## src/rtl/hist_compute.sv

```systemverilog
// Histogram stage: clears a 2**BIN_W-bin scratch histogram, bins NUM_PIXELS
// pixels by read-modify-write, then pulses cdf_start.
// Ports:
//   clk, reset (sync, active-low)
//   hist_start_in, pix_valid/pix_data/pix_ready
//   hist_rd_en/addr/data
//   hist_wr_en/addr/data
//   hist_busy, hist_overflow, cdf_start
// Optional feature: `define HIST_SATURATE_EN for saturating counts plus a
// sticky hist_overflow; without it counts wrap and hist_overflow is 0.
module hist_compute #(
    parameter int PIX_W      = 8,
    parameter int BIN_W      = 6,
    parameter int CNT_W      = 16,
    parameter int NUM_PIXELS = 4096
) (
    input  logic             clk,
    input  logic             reset,
    input  logic             hist_start_in,
    input  logic             pix_valid,
    input  logic [PIX_W-1:0] pix_data,
    output logic             pix_ready,
    output logic             hist_rd_en,
    output logic [BIN_W-1:0] hist_rd_addr,
    input  logic [CNT_W-1:0] hist_rd_data,
    output logic             hist_wr_en,
    output logic [BIN_W-1:0] hist_wr_addr,
    output logic [CNT_W-1:0] hist_wr_data,
    output logic             hist_busy,
    output logic             hist_overflow,
    output logic             cdf_start
);
    localparam int PCW = $clog2(NUM_PIXELS + 1);

    typedef enum logic [2:0] {
        IDLE, CLEAR, ACCUM, DRAIN, DONE
    } state_t;

    state_t           state, state_nxt;
    logic             start_q;
    logic [BIN_W-1:0] clr_cnt;
    logic [PCW-1:0]   pix_cnt;
    logic             drain_cnt;
    logic             accept, last_pix, begin_img;
    logic [BIN_W-1:0] bin;

    logic             s1_v, s2_v, s3_v;
    logic [BIN_W-1:0] s1_bin, s2_bin, s3_bin;
    logic [CNT_W-1:0] s2_d, s3_d;
    logic [CNT_W-1:0] old_cnt, new_cnt;

    assign bin       = pix_data[PIX_W-1 -: BIN_W];
    assign accept    = (state == ACCUM) && pix_valid;
    assign last_pix  = (pix_cnt == PCW'(NUM_PIXELS - 1));
    assign begin_img = (state == IDLE) && start_q;

    assign hist_rd_en   = accept;
    assign hist_rd_addr = accept ? bin : '0;

    always_ff @(posedge clk) begin
        if (!reset) state <= IDLE;
        else        state <= state_nxt;
    end

    always_comb begin
        state_nxt = state;
        pix_ready = 1'b0;
        hist_busy = 1'b1;
        cdf_start = 1'b0;
        unique case (state)
            IDLE: begin
                hist_busy = 1'b0;
                if (start_q) state_nxt = CLEAR;
            end
            CLEAR: if (&clr_cnt) state_nxt = ACCUM;
            ACCUM: begin
                pix_ready = 1'b1;
                if (pix_valid && last_pix) state_nxt = DRAIN;
            end
            DRAIN: if (drain_cnt) state_nxt = DONE;
            DONE: begin
                cdf_start = 1'b1;
                state_nxt = IDLE;
            end
            default: state_nxt = IDLE;
        endcase
    end

    // Masking with busy drops starts seen during an image or in DONE,
    // while a start still held once IDLE is reached gets through.
    always_ff @(posedge clk) begin
        if (!reset) begin
            start_q   <= 1'b0;
            clr_cnt   <= '0;
            drain_cnt <= 1'b0;
            pix_cnt   <= '0;
        end else begin
            start_q   <= hist_start_in & ~hist_busy;
            clr_cnt   <= (state == CLEAR) ? clr_cnt + 1'b1 : '0;
            drain_cnt <= (state == DRAIN) ? ~drain_cnt : 1'b0;
            if (begin_img)   pix_cnt <= '0;
            else if (accept) pix_cnt <= pix_cnt + 1'b1;
        end
    end

    // s2 is the write issued this cycle; s3 is the write issued in the
    // cycle our read was launched, which the memory did not yet reflect.
    always_comb begin
        if (s2_v && s2_bin == s1_bin)      old_cnt = s2_d;
        else if (s3_v && s3_bin == s1_bin) old_cnt = s3_d;
        else                               old_cnt = hist_rd_data;
    end

`ifdef HIST_SATURATE_EN
    logic [CNT_W:0] sum;
    logic           s2_ovf, ovf_q;

    assign sum           = {1'b0, old_cnt} + 1'b1;
    assign new_cnt       = sum[CNT_W] ? '1 : sum[CNT_W-1:0];
    assign hist_overflow = ovf_q;

    always_ff @(posedge clk) begin
        if (!reset) begin
            s2_ovf <= 1'b0;
            ovf_q  <= 1'b0;
        end else begin
            s2_ovf <= s1_v & sum[CNT_W];
            if (begin_img)          ovf_q <= 1'b0;
            else if (s2_v & s2_ovf) ovf_q <= 1'b1;
        end
    end
`else
    assign new_cnt       = old_cnt + 1'b1;
    assign hist_overflow = 1'b0;
`endif

    always_ff @(posedge clk) begin
        if (!reset) begin
            s1_v   <= 1'b0;
            s2_v   <= 1'b0;
            s3_v   <= 1'b0;
            s1_bin <= '0;
            s2_bin <= '0;
            s3_bin <= '0;
            s2_d   <= '0;
            s3_d   <= '0;
        end else begin
            s1_v   <= accept;
            s1_bin <= bin;
            s2_v   <= s1_v;
            s2_bin <= s1_bin;
            s2_d   <= new_cnt;
            s3_v   <= s2_v;
            s3_bin <= s2_bin;
            s3_d   <= s2_d;
        end
    end

    assign hist_wr_en   = (state == CLEAR) | s2_v;
    assign hist_wr_addr = (state == CLEAR) ? clr_cnt : s2_bin;
    assign hist_wr_data = (state == CLEAR) ? '0 : s2_d;

endmodule

```

## config.mk

```make
export PLATFORM = asap7
export DESIGN_NAME = hist_compute
export DESIGN_NICKNAME = d
export VERILOG_FILES = /design/src/rtl/hist_compute.sv
export SDC_FILE = /design/constraint.sdc
export NUM_CORES = 1
export LEC_CHECK = 0
export BUFFER_PORTS_ARGS = -buffer_cell BUFx2_ASAP7_75t_R
export CORE_MARGIN = 0.5
export CORE_UTILIZATION = 55
export CORNER = WC
export DETAILED_ROUTE_END_ITERATION = 16
export PLACE_DENSITY = 0.79
export SKIP_CTS_REPAIR_TIMING = 1
export SLEW_MARGIN = 20
export SYNTH_ARGS = -nofsm -noshare
export SYNTH_HDL_FRONTEND = slang
export SYNTH_SLANG_ARGS = --single-unit
```

## constraint.sdc

```tcl
# times in ps, capacitances in fF
create_clock -name clk -period 850 [get_ports clk]
set_clock_uncertainty 10 [all_clocks]
set_input_delay 85 -clock clk [delete_from_list [all_inputs] [get_ports clk]]
set_output_delay 85 -clock clk [all_outputs]
set_load 5 [all_outputs]
```

## asap7_excerpts/config.mk

```make
# Excerpt of asap7/config.mk
# A value set with ?= is a default, which the design's own settings replace.
export DONT_USE_CELLS          = *x1p*_ASAP7* *xp*_ASAP7*
export DONT_USE_CELLS          += SDF* ICG*
export IO_PLACER_H             ?= M4
export IO_PLACER_V             ?= M5
export PLACE_DENSITY ?= 0.60
export MIN_ROUTING_LAYER       ?= M2
export MIN_CLK_ROUTING_LAYER   ?= M4
export MAX_ROUTING_LAYER       ?= M7
```

## asap7_excerpts/tech.lef

```lef
# Excerpt of asap7/lef/asap7_tech_1x_201209.lef
LAYER M1
  TYPE ROUTING ;
  DIRECTION VERTICAL ;
  PITCH 0.036 ;
  WIDTH 0.018 ;
END M1
LAYER M2
  TYPE ROUTING ;
  DIRECTION HORIZONTAL ;
  WIDTH 0.018 ;
  PITCH 0.045 0.036 ;
END M2
LAYER M3
  TYPE ROUTING ;
  DIRECTION VERTICAL ;
  PITCH 0.036 ;
  WIDTH 0.018 ;
END M3
LAYER M4
  TYPE ROUTING ;
  DIRECTION HORIZONTAL ;
  PITCH 0.048 ;
  WIDTH 0.024 ;
END M4
LAYER M5
  TYPE ROUTING ;
  DIRECTION VERTICAL ;
  PITCH 0.048 ;
  WIDTH 0.024 ;
END M5
LAYER M6
  TYPE ROUTING ;
  DIRECTION HORIZONTAL ;
  PITCH 0.064 ;
  WIDTH 0.032 ;
END M6
LAYER M7
  TYPE ROUTING ;
  DIRECTION VERTICAL ;
  PITCH 0.064 ;
  WIDTH 0.032 ;
  TYPE ROUTING ;
  DIRECTION VERTICAL ;
END M7
# Excerpt of asap7/lef/asap7sc7p5t_28_R_1x_220121a.lef
SITE asap7sc7p5t
  CLASS CORE ;
  SIZE 0.054 BY 0.270 ;
END asap7sc7p5t
```

## asap7_excerpts/setRC.tcl

```tcl
# Excerpt of asap7/setRC.tcl
# kohm/um and fF/um, for estimates until the routed wires are extracted.
set_layer_rc -layer M2 -resistance 4.62311E-02 -capacitance 1.84542E-01
set_layer_rc -layer M3 -resistance 3.63251E-02 -capacitance 1.53955E-01
set_layer_rc -layer M4 -resistance 2.03083E-02 -capacitance 1.89434E-01
set_layer_rc -layer M5 -resistance 1.93005E-02 -capacitance 1.71593E-01
set_layer_rc -layer M6 -resistance 1.18619E-02 -capacitance 1.76146E-01
set_layer_rc -layer M7 -resistance 1.25311E-02 -capacitance 1.47030E-01
set_wire_rc -signal -resistance 3.23151E-02 -capacitance 1.73323E-01
set_wire_rc -clock -resistance 5.13971E-02 -capacitance 1.44549E-01
```

## asap7_excerpts/cells.lib

```liberty
/* Parts of the Liberty data used for synthesis and timing (excerpt, values as in the source). It
   holds, for a selection of cell families, the type with the most instances after synthesis of the
   first run. Some cells of the worst setup path after synthesis of the first run are included.
   Delay tables are given for some arcs of that path, cut to the rows and columns near its slews and
   loads. The other tables are samples, cut to their first index points. All files have the units
   and conditions of the first. Everything else is left out. */
/* asap7/lib/NLDM/asap7sc7p5t_AO_RVT_SS_nldm_211120.lib.gz */
library (asap7sc7p5t_AO_RVT_SS_nldm_211120) {
  delay_model : table_lookup;
  capacitive_load_unit (1,ff);
  leakage_power_unit : "1pW";
  time_unit : "1ps";
  voltage_unit : "1V";
  nom_temperature : 100;
  nom_voltage : 0.63;
  operating_conditions (PVT_0P63V_100C) {
    process : 1;
    temperature : 100;
    voltage : 0.63;
  }
  lu_table_template (delay_template_7x7_x1) {
    variable_1 : input_net_transition;
    variable_2 : total_output_net_capacitance;
  }
  cell (AO31x2_ASAP7_75t_R) {
    area : 0.23328;
    pin (Y) {
      direction : output;
      function : "(A1 * A2 * A3) + (B)";
      timing () {
        related_pin : "A3";
        timing_sense : positive_unate;
        timing_type : combinational;
        cell_fall (delay_template_7x7_x1) {
          index_1 ("10, 20, 40");
          index_2 ("1.44, 2.88, 5.76");
          values ( \
            "31.2387, 35.9049, 43.8496", \
            "33.8315, 38.491, 46.4434", \
            "38.6622, 43.3388, 51.314" \
          );
        }
      }
    }
    pin (A1) {
      direction : input;
      capacitance : 1.02485;
      rise_capacitance : 1.01623;
      fall_capacitance : 1.02485;
    }
    pin (A2) {
      direction : input;
      capacitance : 0.952211;
      rise_capacitance : 0.952211;
      fall_capacitance : 0.949866;
    }
    pin (A3) {
      direction : input;
      capacitance : 0.942882;
      rise_capacitance : 0.942882;
      fall_capacitance : 0.938257;
    }
    pin (B) {
      direction : input;
      capacitance : 0.85922;
      rise_capacitance : 0.85922;
      fall_capacitance : 0.8588;
    }
  }
}
/* asap7/lib/NLDM/asap7sc7p5t_INVBUF_RVT_SS_nldm_220122.lib.gz */
library (asap7sc7p5t_INVBUF_RVT_SS_nldm_211120) {
  lu_table_template (delay_template_7x7_x1) {
    variable_1 : input_net_transition;
    variable_2 : total_output_net_capacitance;
  }
  cell (BUFx6f_ASAP7_75t_R) {
    area : 0.1458;
    pin (Y) {
      direction : output;
      function : "A";
      timing () {
        related_pin : "A";
        timing_sense : positive_unate;
        timing_type : combinational;
        cell_fall (delay_template_7x7_x1) {
          index_1 ("40, 80");
          index_2 ("2.88, 5.76, 11.52");
          values ( \
            "35.6888, 39.0962, 44.7122", \
            "45.8207, 49.4843, 55.4354" \
          );
        }
      }
    }
    pin (A) {
      direction : input;
      capacitance : 1.11924;
      rise_capacitance : 1.11924;
      fall_capacitance : 1.11802;
    }
  }
  cell (INVx1_ASAP7_75t_R) {
    area : 0.04374;
    leakage_power () {
      value : 707.158;
    }
    pin (Y) {
      direction : output;
      function : "!A";
    }
    pin (A) {
      direction : input;
      capacitance : 0.578766;
      rise_capacitance : 0.578766;
      fall_capacitance : 0.578112;
    }
  }
}
/* asap7/lib/NLDM/asap7sc7p5t_SEQ_RVT_SS_nldm_220123.lib */
library (asap7sc7p5t_SEQ_RVT_SS_nldm_220123) {
  lu_table_template (delay_template_7x7) {
    variable_1 : input_net_transition;
    variable_2 : total_output_net_capacitance;
  }
  power_lut_template (passive_power_template_7x1) {
    variable_1 : input_transition_time;
  }
  cell (DFFHQNx1_ASAP7_75t_R) {
    area : 0.2916;
    leakage_power () {
      value : 3148.24;
    }
    pin (QN) {
      direction : output;
      function : "IQN";
      timing () {
        related_pin : "CLK";
        timing_sense : non_unate;
        timing_type : rising_edge;
        cell_rise (delay_template_7x7) {
          index_1 ("5, 10");
          index_2 ("2.88, 5.76");
          values ( \
            "89.0468, 110.158", \
            "90.8545, 111.962" \
          );
        }
      }
    }
    pin (CLK) {
      direction : input;
      capacitance : 0.446638;
      rise_capacitance : 0.446567;
      fall_capacitance : 0.446638;
      internal_power () {
        when : "(!D * !QN)";
        fall_power (passive_power_template_7x1) {
          index_1 ("5, 10");
          values ( \
            "0.451302, 0.449199" \
          );
        }
      }
    }
    pin (D) {
      direction : input;
      capacitance : 0.524726;
      rise_capacitance : 0.524726;
      fall_capacitance : 0.518657;
    }
    ff (IQN,IQNN) {
      clocked_on : "CLK";
      next_state : "!D";
    }
  }
}
/* asap7/lib/NLDM/asap7sc7p5t_SIMPLE_RVT_SS_nldm_211120.lib.gz */
library (asap7sc7p5t_SIMPLE_RVT_SS_nldm_211120) {
  lu_table_template (delay_template_7x7_x1) {
    variable_1 : input_net_transition;
    variable_2 : total_output_net_capacitance;
  }
  power_lut_template (power_template_7x7_x1) {
    variable_1 : input_transition_time;
    variable_2 : total_output_net_capacitance;
  }
  cell (AND2x2_ASAP7_75t_R) {
    area : 0.08748;
    leakage_power () {
      value : 2258.46;
    }
    pin (Y) {
      direction : output;
      function : "(A * B)";
      internal_power () {
        related_pin : "B";
        rise_power (power_template_7x7_x1) {
          index_1 ("5, 10, 20");
          index_2 ("1.44, 2.88");
          values ( \
            "0.138848, 0.144898", \
            "0.13715, 0.142799", \
            "0.133599, 0.138831" \
          );
        }
      }
    }
    pin (A) {
      direction : input;
      capacitance : 0.447496;
      rise_capacitance : 0.447496;
      fall_capacitance : 0.437154;
    }
    pin (B) {
      direction : input;
      capacitance : 0.490388;
      rise_capacitance : 0.489888;
      fall_capacitance : 0.490388;
    }
  }
  cell (OR3x1_ASAP7_75t_R) {
    area : 0.08748;
    leakage_power () {
      value : 1201.74;
    }
    pin (Y) {
      direction : output;
      function : "(A) + (B) + (C)";
    }
    pin (A) {
      direction : input;
      capacitance : 0.549179;
      rise_capacitance : 0.549179;
      fall_capacitance : 0.548439;
    }
    pin (B) {
      direction : input;
      capacitance : 0.510903;
      rise_capacitance : 0.504309;
      fall_capacitance : 0.510903;
    }
    pin (C) {
      direction : input;
      capacitance : 0.511424;
      rise_capacitance : 0.50249;
      fall_capacitance : 0.511424;
    }
  }
  cell (OR4x2_ASAP7_75t_R) {
    area : 0.11664;
    pin (Y) {
      direction : output;
      function : "(A) + (B) + (C) + (D)";
      timing () {
        related_pin : "C";
        timing_sense : positive_unate;
        timing_type : combinational;
        cell_fall (delay_template_7x7_x1) {
          index_1 ("5, 10");
          index_2 ("2.88, 5.76");
          values ( \
            "76.8381, 88.2676", \
            "77.8912, 89.338" \
          );
        }
      }
    }
    pin (A) {
      direction : input;
      capacitance : 0.552405;
      rise_capacitance : 0.552405;
      fall_capacitance : 0.549539;
    }
    pin (B) {
      direction : input;
      capacitance : 0.507768;
      rise_capacitance : 0.502004;
      fall_capacitance : 0.507768;
    }
    pin (C) {
      direction : input;
      capacitance : 0.505396;
      rise_capacitance : 0.498599;
      fall_capacitance : 0.505396;
    }
    pin (D) {
      direction : input;
      capacitance : 0.523285;
      rise_capacitance : 0.51394;
      fall_capacitance : 0.523285;
    }
  }
}
```

# The excerpt's cells in the synthesized netlist of the first run
# synth_cells_by_type
cell_type	count	area_um2
DFFHQNx1	77	22.453
AND2x2	47	4.112
OR3x1	32	2.799
INVx1	32	1.400
AO31x2	7	1.633
BUFx6f	2	0.292
OR4x2	1	0.117
types not in the excerpt (26)	242	26.463
all cells	440	59.268

# Cell delays on the worst setup path before layout of the first run
# OpenSTA, ideal clock, no wires.
# synth_launch
path_type	reg2reg
launch_clock_arrival_ps	0.0
# synth_arcs
cell_type	pins	edges	in_slew_ps	load_cap_fF	cell_delay_ps
DFFHQNx1	CLK to QN	rise to rise	0.0	4.43	98.6
XOR2x2	B to Y	rise to fall	79.5	0.52	51.3
OR4x1	D to Y	fall to fall	15.4	3.75	80.3
BUFx6f	A to Y	fall to fall	52.4	6.65	43.2
OR3x1	C to Y	fall to fall	19.7	0.94	47.9
AO31x2	A3 to Y	fall to fall	21.3	0.51	31.1
OR4x2	C to Y	fall to fall	9.8	5.42	87.9
NOR3x2	A to Y	fall to rise	49.1	5.53	39.0
AO21x1	A2 to Y	rise to rise	57.6	0.36	35.5
OA211x2	B to Y	rise to rise	14.0	1.12	39.9
BUFx6f	A to Y	rise to rise	20.3	0.52	23.1
# synth_capture
arrival_time_ps	577.8
t_required_ps	813.2
setup_slack_ps	235.3

==> flow_metrics.py, run 1 <==
metrics = {
    "cts": {
        "cts_tree": "done",
        "clockRootBuffer": "BUFx2",
        "numClockSinks": 77,
        "clk_latency_ps": 100,
        "cts_made_buffers": 9,
        "h-tree-depth": 3,
        "cts.reportedPaths.clkPinSlew_ps": 55,
        "clock_path_buffers": 2,
    },
    "global_routing": {
        "grt_max_degree": 29,
        "grt_pass1_vias": 3704,
        "grt_pass1_wl_mm": 1.63,
        "gr-total-overflow": 0,
        "track_usage_pct": 10.1,
    },
    "worst_setup_path": {
        "cp_max_fo": 12,
        "critPathRequiredTime_ps": 921,
        "crit_start": "s1_bin[2]",
        "reg2reg_slack_ps": 115,
        "rr_endpoint": "s2_d[15]",
        "r2r-start": "s1_bin[2]",
        "critPathKind": "flop to flop",
        "cp-end-kind": "flop",
        "cp-start-kind": "flop",
        "reg2reg_depth": 8,
        "worst_ep_arrival_time_ps": 806,
    },
    "yosys": {
        "synth-xor-area-share_pct": 7.31,
        "synth_cell_type_count": 33,
        "synth-main-ff-cell": "DFFHQNx1",
        "synth_comb_area_leader": "simple AND/OR/NAND/NOR gates",
        "synthTopCellsByArea": "DFFHQNx1 38%, AND2x2 6.9%, AND3x1 6.3%, OR3x1 4.7%, NOR2x1 4.3%",
        "synth_top_area_cell": "DFFHQNx1",
        "yosysMostFrequentCell": "DFFHQNx1",
        "synth_area_um2": 59.3,
        "synth_simple_gate_area_share_pct": 31.5,
        "yosysSeqAreaShare_pct": 37.9,
        "synth_top_cells_by_count": "77 x DFFHQNx1, 47 x AND2x2, 43 x AND3x1",
        "synth_warnings": 1,
        "synth-compound-area-share_pct": 17.5,
        "syn_inst": 440,
        "yosysTopAreaCellShare_pct": 37.9,
        "synthAdderAreaFrac_pct": 0,
        "ys_ff_latch": 77,
        "syn_nets": 468,
        "synth_async_sr_flop_share_pct": 0,
        "avgSynthCellArea_um2": 0.135,
    },
    "floorplan": {
        "start_util_pct": 56.0,
        "rows": 38,
        "die-area_um2": 130,
        "ioPinCount": 62,
        "die_w_um": 11.4,
        "core_region_area_um2": 106,
        "dieHeight_um": 11.4,
    },
    "power": {
        "power.switching_mw": 0.0480,
        "pwr-share-clk_pct": 27.3,
        "ir_drop_uv": 846,
        "swShare_pct": 28.8,
        "leakage_nw": 775,
        "power_frac_seq_pct": 53.4,
        "p_int_mw": 0.118,
        "combPwrFrac_pct": 19.3,
        "powerDensity_mw_per_mm2": 2500,
    },
    "min_path": {
        "min_to": "s1_v",
        "hold_start": "pix_valid",
        "hold_class": "input pin to flop",
        "holdPathStages": 2,
    },
    "final_layout": {
        "drive_gt1_share_pct": 42.4,
        "synthToLayoutAreaGrowth_pct": 12.2,
        "antenna-diode-count": 0,
        "final_core_util_pct": 62.8,
        "layout.nets": 529,
        "final_cell_count_no_fill": 581,
    },
    "sta": {
        "fin_ws_ps": 115,
        "tns_ps": 0,
        "relSlewSlack_pct": 27.6,
        "slew_violations": 0,
        "hold_ws_ps": 17.3,
        "rsz0062_at_grt": "no",
        "period_share_pct": 86.5,
        "fmax_ghz": 1.36,
        "timing.final.crit_period_ps": 735,
        "worst_pin_slew_ps": 232,
        "finalHoldViolCount": 0,
        "setup_viol": 0,
    },
    "detailed_routing": {
        "routed_wirelength_mm": 1.03,
        "vias": 3975,
        "antenna_left": 0,
        "routedWlPerCell_um": 1.78,
        "drtPass1Iterations": 2,
        "drcViolationCount": 0,
        "vias_per_cell": 6.84,
        "first_iter_violations": 67,
    },
    "place": {
        "dpl.cell_count": 553,
        "dp_slack_ps": 130,
        "gp_congestion": 0.538,
        "portBuffers": 58,
        "hpwl_um": 735,
    },
    "run_status": {
        "status": "complete, no violations",
    },
    "run": {
        "cap_viol_max_count": 0,
    },
}
per-layer routing:
| layer | vias up | track usage [%] | routed length (um) |
|---|---|---|---|
| M1 | 1613 | - | - |
| M2 | 2146 | 21.6 | 394 |
| M3 | 165 | 21.7 | 540 |
| M4 | 51 | 1.98 | 67 |
| M5 | 0 | 3.57 | 30 |
| M6 | 0 | 0 | 0 |
| M7 | - | 0 | 0 |
how the worst max path moves through the flow:
stage	end	slack (ps)	cells after the start
4_1_cts	s2_d[15]	122	8
5_1_grt	s2_d[15]	96	8
3_3_place_gp	s2_d[15]	138	8
3_5_place_dp	s2_d[15]	130	8
6_report	s2_d[15]	115	8
2_1_floorplan	s2_d[13]	235	10
stage by stage:
step           instance area (um2)  total power, mW
2_1_floorplan                 59.3            0.117
3_3_place_gp                  64.0            0.123
3_5_place_dp                  64.0            0.123
4_1_cts                       65.3            0.165
5_1_grt                       66.5            0.171
6_report                      66.5            0.167
flip-flops by register name (all words and copies together) (netlist names):
signal	count
clr_cnt	6
drain_cnt	1
pix_cnt	13
s1_bin	6
s1_v	1
s2_bin	6
s2_d	16
s2_v	1
s3_bin	6
s3_d	16
s3_v	1
start_q	1
state	3
cell usage in the layout, fill, tap and decap left out, types with 6 or more instances in the layout:
master	n
BUFx2	77
DFFHQNx1	77
AND2x2	47
AND3x1	43
OR3x1	32
INVx1	31
NOR2x1	29
NAND2x1	21
OA21x2	18
OAI21x1	15
XNOR2x2	14
XOR2x2	13
AOI21x1	10
AND4x1	10
OA31x2	9
AO21x1	7
OA211x2	7
AO31x2	7
BUFx4f	6
worst max-delay path, cell delays in order (launching register included):
cell and delay [ps]:
DFFHQNx1 119, XNOR2x2 57, AND4x1 96, NAND2x1 100, OA211x2 102, OR5x1 87, NOR3x2 46, AND5x1 70
AO21x2 28
cells by family after synthesis:
kind of cell | count (synthesis)
other cells | 1
compound gates | 77
flops | 77
buf+inv | 56
simple gates | 202
xor+xnor | 27
power by group through the flow:
stage / Clock (mW) / Combinational, mW / Sequential, mW
2_1_floorplan: 0 / 0.0251 / 0.0922
3_3_place_gp: 0 / 0.0306 / 0.0924
3_5_place_dp: 0 / 0.0308 / 0.0925
4_1_cts: 0.0456 / 0.0309 / 0.0890
5_1_grt: 0.0484 / 0.0333 / 0.0892
6_report: 0.0454 / 0.0321 / 0.0890
area by class of cell:
class,count,area [um2]
clock buffer,12,1.09
tie,1,0.0437
multi-input combinational,306,33.4
tap,76,2.22
sequential,77,22.5
timing repair buffer,74,5.66
inverter,32,1.41
fill,550,39.3
clock inverter,3,0.219
No activity file was read; power rests on OpenSTA's default activity.
==> run 2: changes to the inputs <==
Settings changed: RECOVER_POWER set to 50.
Clock period 850 ps to 774 ps, I/O delays scaled along.
==> run 2 against run 1 <==
Against the previous run: the run now ends with max-slew violations unresolved; combinational power grew 8.4%; die area stayed put; first-iteration DRC count grew 16%; wire length shrank 0.87%; sequential power rose by 9.8%; hold slack worse by 8.0 ps; clock power is 32% higher; utilization rose by 0.21 points; setup slack got worse by 50 ps; critical path type unchanged; critical endpoint unchanged; highest routed layer unchanged.
==> flow_metrics.py, run 2 (synthesized netlist as in run 1, its figures left out) <==
metrics = {
    "worst_setup_path": {
        "slowest_stage": "DFFHQNx1",
        "r2r-start": "s1_bin[2]",
        "cp_cell_sequence": "XNOR2x2 -> AND4x1 -> NAND2x1 -> OA211x2 -> OR5x1 -> NOR3x2 -> AND5x1 -> AO21x2",
        "critPathKind": "flop to flop",
        "critPathRequiredTime_ps": 843,
        "slowest_delay_ps": 119,
        "cp-start-kind": "flop",
        "cp-end-kind": "flop",
        "cp_max_fo": 10,
        "crit_start": "s1_bin[2]",
        "worst_ep_arrival_time_ps": 778,
    },
    "sta": {
        "slew_violations": 24,
        "setup_viol": 0,
        "rsz0062_at_grt": "no",
        "relSlewSlack_pct": -24.2,
        "fin_ws_ps": 65.2,
        "period_share_pct": 91.6,
        "finalHoldViolCount": 0,
        "fmax_ghz": 1.41,
        "timing.final.crit_period_ps": 709,
        "worst_pin_slew_ps": 397,
        "tns_ps": 0,
    },
    "cts": {
        "clock_path_buffers": 2,
        "cts_tree": "done",
        "numClockSinks": 77,
        "clk_latency_ps": 99,
        "h-tree-depth": 3,
        "cts_made_buffers": 9,
        "cts.reportedPaths.clkPinSlew_ps": 55,
        "clockRootBuffer": "BUFx2",
    },
    "floorplan": {
        "dieHeight_um": 11.4,
        "die-area_um2": 130,
        "rows": 38,
        "die_w_um": 11.4,
        "core_region_area_um2": 106,
        "ioPinCount": 62,
        "start_util_pct": 56.0,
    },
    "final_layout": {
        "drive_gt1_share_pct": 42.3,
        "multi_input_area_um2": 33.4,
        "final_common_cell": "BUFx2",
        "synthToLayoutAreaGrowth_pct": 12.6,
        "layout.nets": 529,
        "reg.largest.list": "s2_d (16), s3_d (16), pix_cnt (13)",
        "final_cell_count_no_fill": 582,
        "fill_cells": 565,
        "seqCellArea_um2": 22.5,
        "layout_common_cells": "83 x BUFx2, 77 x DFFHQNx1, 47 x AND2x2, 43 x AND3x1",
        "antenna-diode-count": 0,
    },
    "power": {
        "powerDensity_mw_per_mm2": 2890,
        "p_int_mw": 0.140,
        "ir_drop_uv": 946,
        "pwr-share-clk_pct": 31.2,
        "swShare_pct": 26.9,
        "combPwrFrac_pct": 18.1,
        "leakage_nw": 779,
        "power_frac_seq_pct": 50.7,
        "power.switching_mw": 0.0518,
    },
    "place": {
        "gp_congestion": 0.540,
        "dp_slack_ps": 73.6,
        "portBuffers": 58,
        "hpwl_um": 739,
        "dpl.cell_count": 557,
    },
    "detailed_routing": {
        "antenna_left": 0,
        "routedWlPerCell_um": 1.76,
        "drcViolationCount": 0,
        "wl_m3_um": 532,
        "drtPass1Iterations": 4,
        "first_iter_violations": 78,
        "wirelength_m2_um": 380,
        "vias": 3995,
        "routed_wirelength_mm": 1.02,
        "route.m4.wl_um": 80,
        "vias_per_cell": 6.86,
    },
    "run_status": {
        "violations": "max-slew violations",
        "status": "finished, violations left",
    },
    "global_routing": {
        "track_usage_pct": 10.1,
        "grt_pass1_vias": 3779,
        "grt_max_degree": 31,
        "grt_pass1_wl_mm": 1.63,
        "gr-total-overflow": 0,
    },
    "min_path": {
        "hold_class": "input pin to flop",
        "hold_start": "pix_valid",
    },
    "run": {
        "cap_viol_max_count": 0,
    },
}
run 2: changes by cell type in the layout (fill, tap and decap cells not counted):
cell | previous run | this run
BUFx3 | 1 | 0
INVx3 | 3 | 1
INVx2 | 1 | 0
BUFx2 | 77 | 83
INVx1 | 31 | 32
BUFx4f | 6 | 1
BUFx10 | 1 | 4
run 2: metal layers:
metal | global-route usage, % | vias to the layer above | share of wire (%)
M1 | - | 1614 | -
M2 | 21.9 | 2139 | 37
M3 | 21.6 | 197 | 52
M4 | 1.76 | 45 | 7.8
M5 | 3.40 | 0 | 2.9
M6 | 0 | 0 | 0
M7 | 0 | - | 0
run 2: final cells by class:
type | count | area share (%)
multi-input cells | 306 | 50.1
flip-flops and latches | 77 | 33.7
repair buffers | 74 | 8.19
well taps | 76 | 3.32
clock buffers | 15 | 2.49
inverters | 32 | 2.10
clock inverters | 1 | 0.109
tie cells | 1 | 0.0656
run 2: path summary, 6_finish.rpt:
path	end	slack, ps	cells after the start
max	s2_d[15]	65	8
min	s1_v	9	2
max reg2reg	s2_d[15]	65	8
min reg2reg	s2_v	64	1
run 2: worst max-delay path: cells and delay by family, from the launching register on:
kind	cells	cell delay, ps
xor+xnor	1	57
compound gates	2	122
simple gates	5	378
flops	1	119
run 2: stage by stage:
stage          hold WS [ps]  area, um2  util (%)  power, mW
2_1_floorplan          61.7       59.3         -      0.129
3_3_place_gp           64.5       64.3      60.7      0.135
3_5_place_dp           64.6       64.3      60.7      0.136
4_1_cts               -10.1       66.0      62.4      0.192
5_1_grt                3.16       66.7      63.0      0.197
6_report               9.33       66.7      63.0      0.193
run 2: power by group through the flow:
stage                     Sequential, mW  Clock [mW]  Combinational, mW
after global routing              0.0980      0.0632             0.0363
final                             0.0977      0.0601             0.0348
after floorplan                    0.101           0             0.0275
after global placement             0.101           0             0.0338
after CTS                         0.0977      0.0603             0.0341
after detailed placement           0.102           0             0.0340
==> run 3: changes to the inputs <==
Settings changed: ABC_AREA set to 1, CTS_CLUSTER_SIZE set to 25, GPL_ROUTABILITY_DRIVEN set to 0.
==> run 3 against run 2 <==
Against the previous run: the run still ends with max-slew violations unresolved; synthesized area up 6.8%; hold slack improved by 13 ps; count of clock-buffer cells in the layout shrank 3; setup slack improved by 21 ps; critical endpoint is now s2_d[8]; total power rose by 38%; first-iteration DRC count fell by 7.7%.
==> flow_metrics.py, run 3 <==
metrics = {
    "power": {
        "ir_drop_uv": 1620,
        "total_power_mw": 0.266,
        "powerDensity_mw_per_mm2": 3700,
        "leakage_nw": 816,
    },
    "min_path": {
        "hold_class": "input pin to flop",
        "holdPathStages": 3,
        "min_to": "start_q",
        "hold_start": "hist_start_in",
    },
    "place": {
        "portBuffers": 58,
        "dpl.cell_count": 645,
        "placed_area_um2": 68.8,
        "hpwl_um": 821,
    },
    "global_routing": {
        "gr-total-overflow": 0,
        "track_usage_pct": 10.3,
        "grt_pass1_vias": 4023,
        "grt_pass1_wl_mm": 1.79,
        "grt_max_degree": 28,
    },
    "cts": {
        "cts_made_buffers": 9,
        "cts.reportedPaths.clkPinSlew_ps": 42,
        "cts_tree": "done",
        "clock_path_buffers": 2,
        "clk_latency_ps": 95,
        "numClockSinks": 77,
        "h-tree-depth": 3,
        "clockRootBuffer": "BUFx4",
    },
    "final_layout": {
        "layout.nets": 613,
        "final_cell_area_um2": 72.0,
        "final_cell_count_no_fill": 668,
        "final_common_cell": "NOR2x1",
        "antenna-diode-count": 0,
        "fill_cells": 586,
        "synthToLayoutAreaGrowth_pct": 13.7,
        "drive_gt1_share_pct": 26.4,
        "reg.largest.list": "s2_d (16), s3_d (16), pix_cnt (13)",
        "layout_common_cells": "115 x NOR2x1, 77 x DFFHQNx1, 72 x BUFx2, 61 x INVx1, 52 x NAND2x1",
    },
    "yosys": {
        "synthTopCellsByArea": "DFFHQNx1 35%, NOR2x1 16%, NAND2x1 7.2%, OAI21x1 6.4%, AND3x1 5.0%",
        "yosysSeqAreaShare_pct": 35.5,
        "synth_async_sr_flop_share_pct": 0,
        "syn_nets": 547,
        "synth_top_cells_by_count": "115 x NOR2x1, 77 x DFFHQNx1, 61 x INVx1",
        "avgSynthCellArea_um2": 0.122,
        "synth_top_area_cell": "DFFHQNx1",
        "syn_inst": 519,
        "yosysTopAreaCellShare_pct": 35.5,
        "ys_ff_latch": 77,
        "yosysMostFrequentCell": "NOR2x1",
        "synth_area_um2": 63.3,
        "synth_cell_type_count": 27,
        "synth_warnings": 1,
        "synth-main-ff-cell": "DFFHQNx1",
    },
    "worst_setup_path": {
        "rr_endpoint": "s2_d[8]",
        "reg2reg_slack_ps": 86,
        "cp_max_fo": 18,
        "cp_cell_sequence": "XNOR2x2 -> AND3x1 -> NAND2x2 -> INVx8 -> NAND2x1 -> OAI21x1 -> NOR2x2 -> NAND2x2 -> NOR2x2 -> XOR2x2 -> NOR2x2",
        "worst_ep_arrival_time_ps": 745,
        "r2r-start": "s1_bin[4]",
        "slowest_delay_ps": 109,
        "critPathRequiredTime_ps": 831,
        "cp-end-kind": "flop",
        "reg2reg_depth": 11,
        "critPathKind": "flop to flop",
        "cp-start-kind": "flop",
        "path_common_cell": "NOR2x2",
        "slowest_stage": "DFFHQNx1",
    },
    "detailed_routing": {
        "routed_wirelength_mm": 1.10,
        "drcViolationCount": 0,
        "first_iter_violations": 72,
        "routedWlPerCell_um": 1.64,
        "dr.max_layer_used": "M5",
        "vias": 4187,
        "drtPass1Iterations": 4,
        "wirelength_m2_um": 422,
        "wl_m3_um": 555,
        "route.m4.wl_um": 87,
        "antenna_left": 0,
        "vias_per_cell": 6.27,
    },
    "sta": {
        "relSlewSlack_pct": -23.1,
        "fmax_ghz": 1.45,
        "tns_ps": 0,
        "setup_viol": 0,
        "rsz0062_at_grt": "no",
        "timing.final.crit_period_ps": 688,
        "slew_violations": 26,
        "period_share_pct": 88.9,
        "finalHoldViolCount": 0,
        "worst_pin_slew_ps": 394,
    },
    "floorplan": {
        "die_w_um": 11.7,
        "rows": 39,
        "die-area_um2": 138,
        "start_util_pct": 56.5,
        "core_region_area_um2": 112,
        "dieHeight_um": 11.7,
        "ioPinCount": 62,
    },
    "run_status": {
        "violations": "max-slew violations",
        "status": "finished, violations left",
    },
    "run": {
        "cap_viol_max_count": 0,
    },
}
## run 3: cell types whose count changed after synthesis, sizes merged, moves of 15 or more
cell   previous run  this run
NOR2             29       129
NAND2            21        59
OR3              32         0
INV              32        63
AND2             47        20
OAI21            15        35
AO21              8        23
AOI21            10        25
## run 3: cell type report
class	count	area, um2	area share, %
multi-input cells	361	36.4	50.6
flip-flops and latches	77	22.5	31.2
repair buffers	72	5.25	7.29
inverters	63	2.87	3.99
well taps	78	2.27	3.16
clock buffers	12	2.00	2.77
clock inverters	4	0.700	0.972
tie cells	1	0.0437	0.0607
## run 3: critical path: cells and delay by family (launching register included)
kind	cells	cell delay, ps
compound gates	1	31
simple gates	7	348
xor+xnor	2	108
flops	1	109
buf+inv	1	49
## run 3: metal layers
layer | vias to the layer above | track usage [%]
M7 | - | 0
M6 | 0 | 0
M5 | 0 | 3.22
M4 | 46 | 2.12
M3 | 190 | 21.5
M2 | 2206 | 23.0
M1 | 1745 | -
## run 3: power by group
| group | internal (mW) | switching, mW | total (mW) | leakage, nW |
|---|---|---|---|---|
| clock | 0.0443 | 0.0372 | 0.0815 | 47.6 |
| combinational | 0.0292 | 0.0502 | 0.0800 | 561 |
| sequential | 0.0989 | 0.00559 | 0.105 | 207 |
| total | 0.172 | 0.0930 | 0.266 | 816 |
## run 3: worst max-delay path by stage
stage              start      end  slack (ps)
2_1_floorplan  s1_bin[1]  s2_d[8]         196
3_3_place_gp   s1_bin[4]  s2_d[8]         105
3_5_place_dp   s1_bin[5]  s2_d[8]          96
4_1_cts        s1_bin[4]  s2_d[8]          87
5_1_grt        s1_bin[4]  s2_d[8]          61
6_report       s1_bin[4]  s2_d[8]          86
## run 3: cells by family after synthesis
logic type	after synthesis	share of synthesized area [%]
buf+inv	80	6.95
compound gates	94	16.3
xor+xnor	16	4.12
flops	77	35.5
simple gates	251	37.1
other cells	1	0.0691
## run 3: per-stage QoR
| stage | worst slack [ps] | utilization, % | hold slack [ps] |
|---|---|---|---|
| floorplan | 196 | - | 61.7 |
| global placement | 105 | 61.4 | 62.2 |
| detailed placement | 95.7 | 61.4 | 62.3 |
| global route | 61.3 | 64.3 | 16.7 |
| CTS | 86.6 | 63.8 | -6.23 |
| finish | 85.9 | 64.3 | 22.4 |
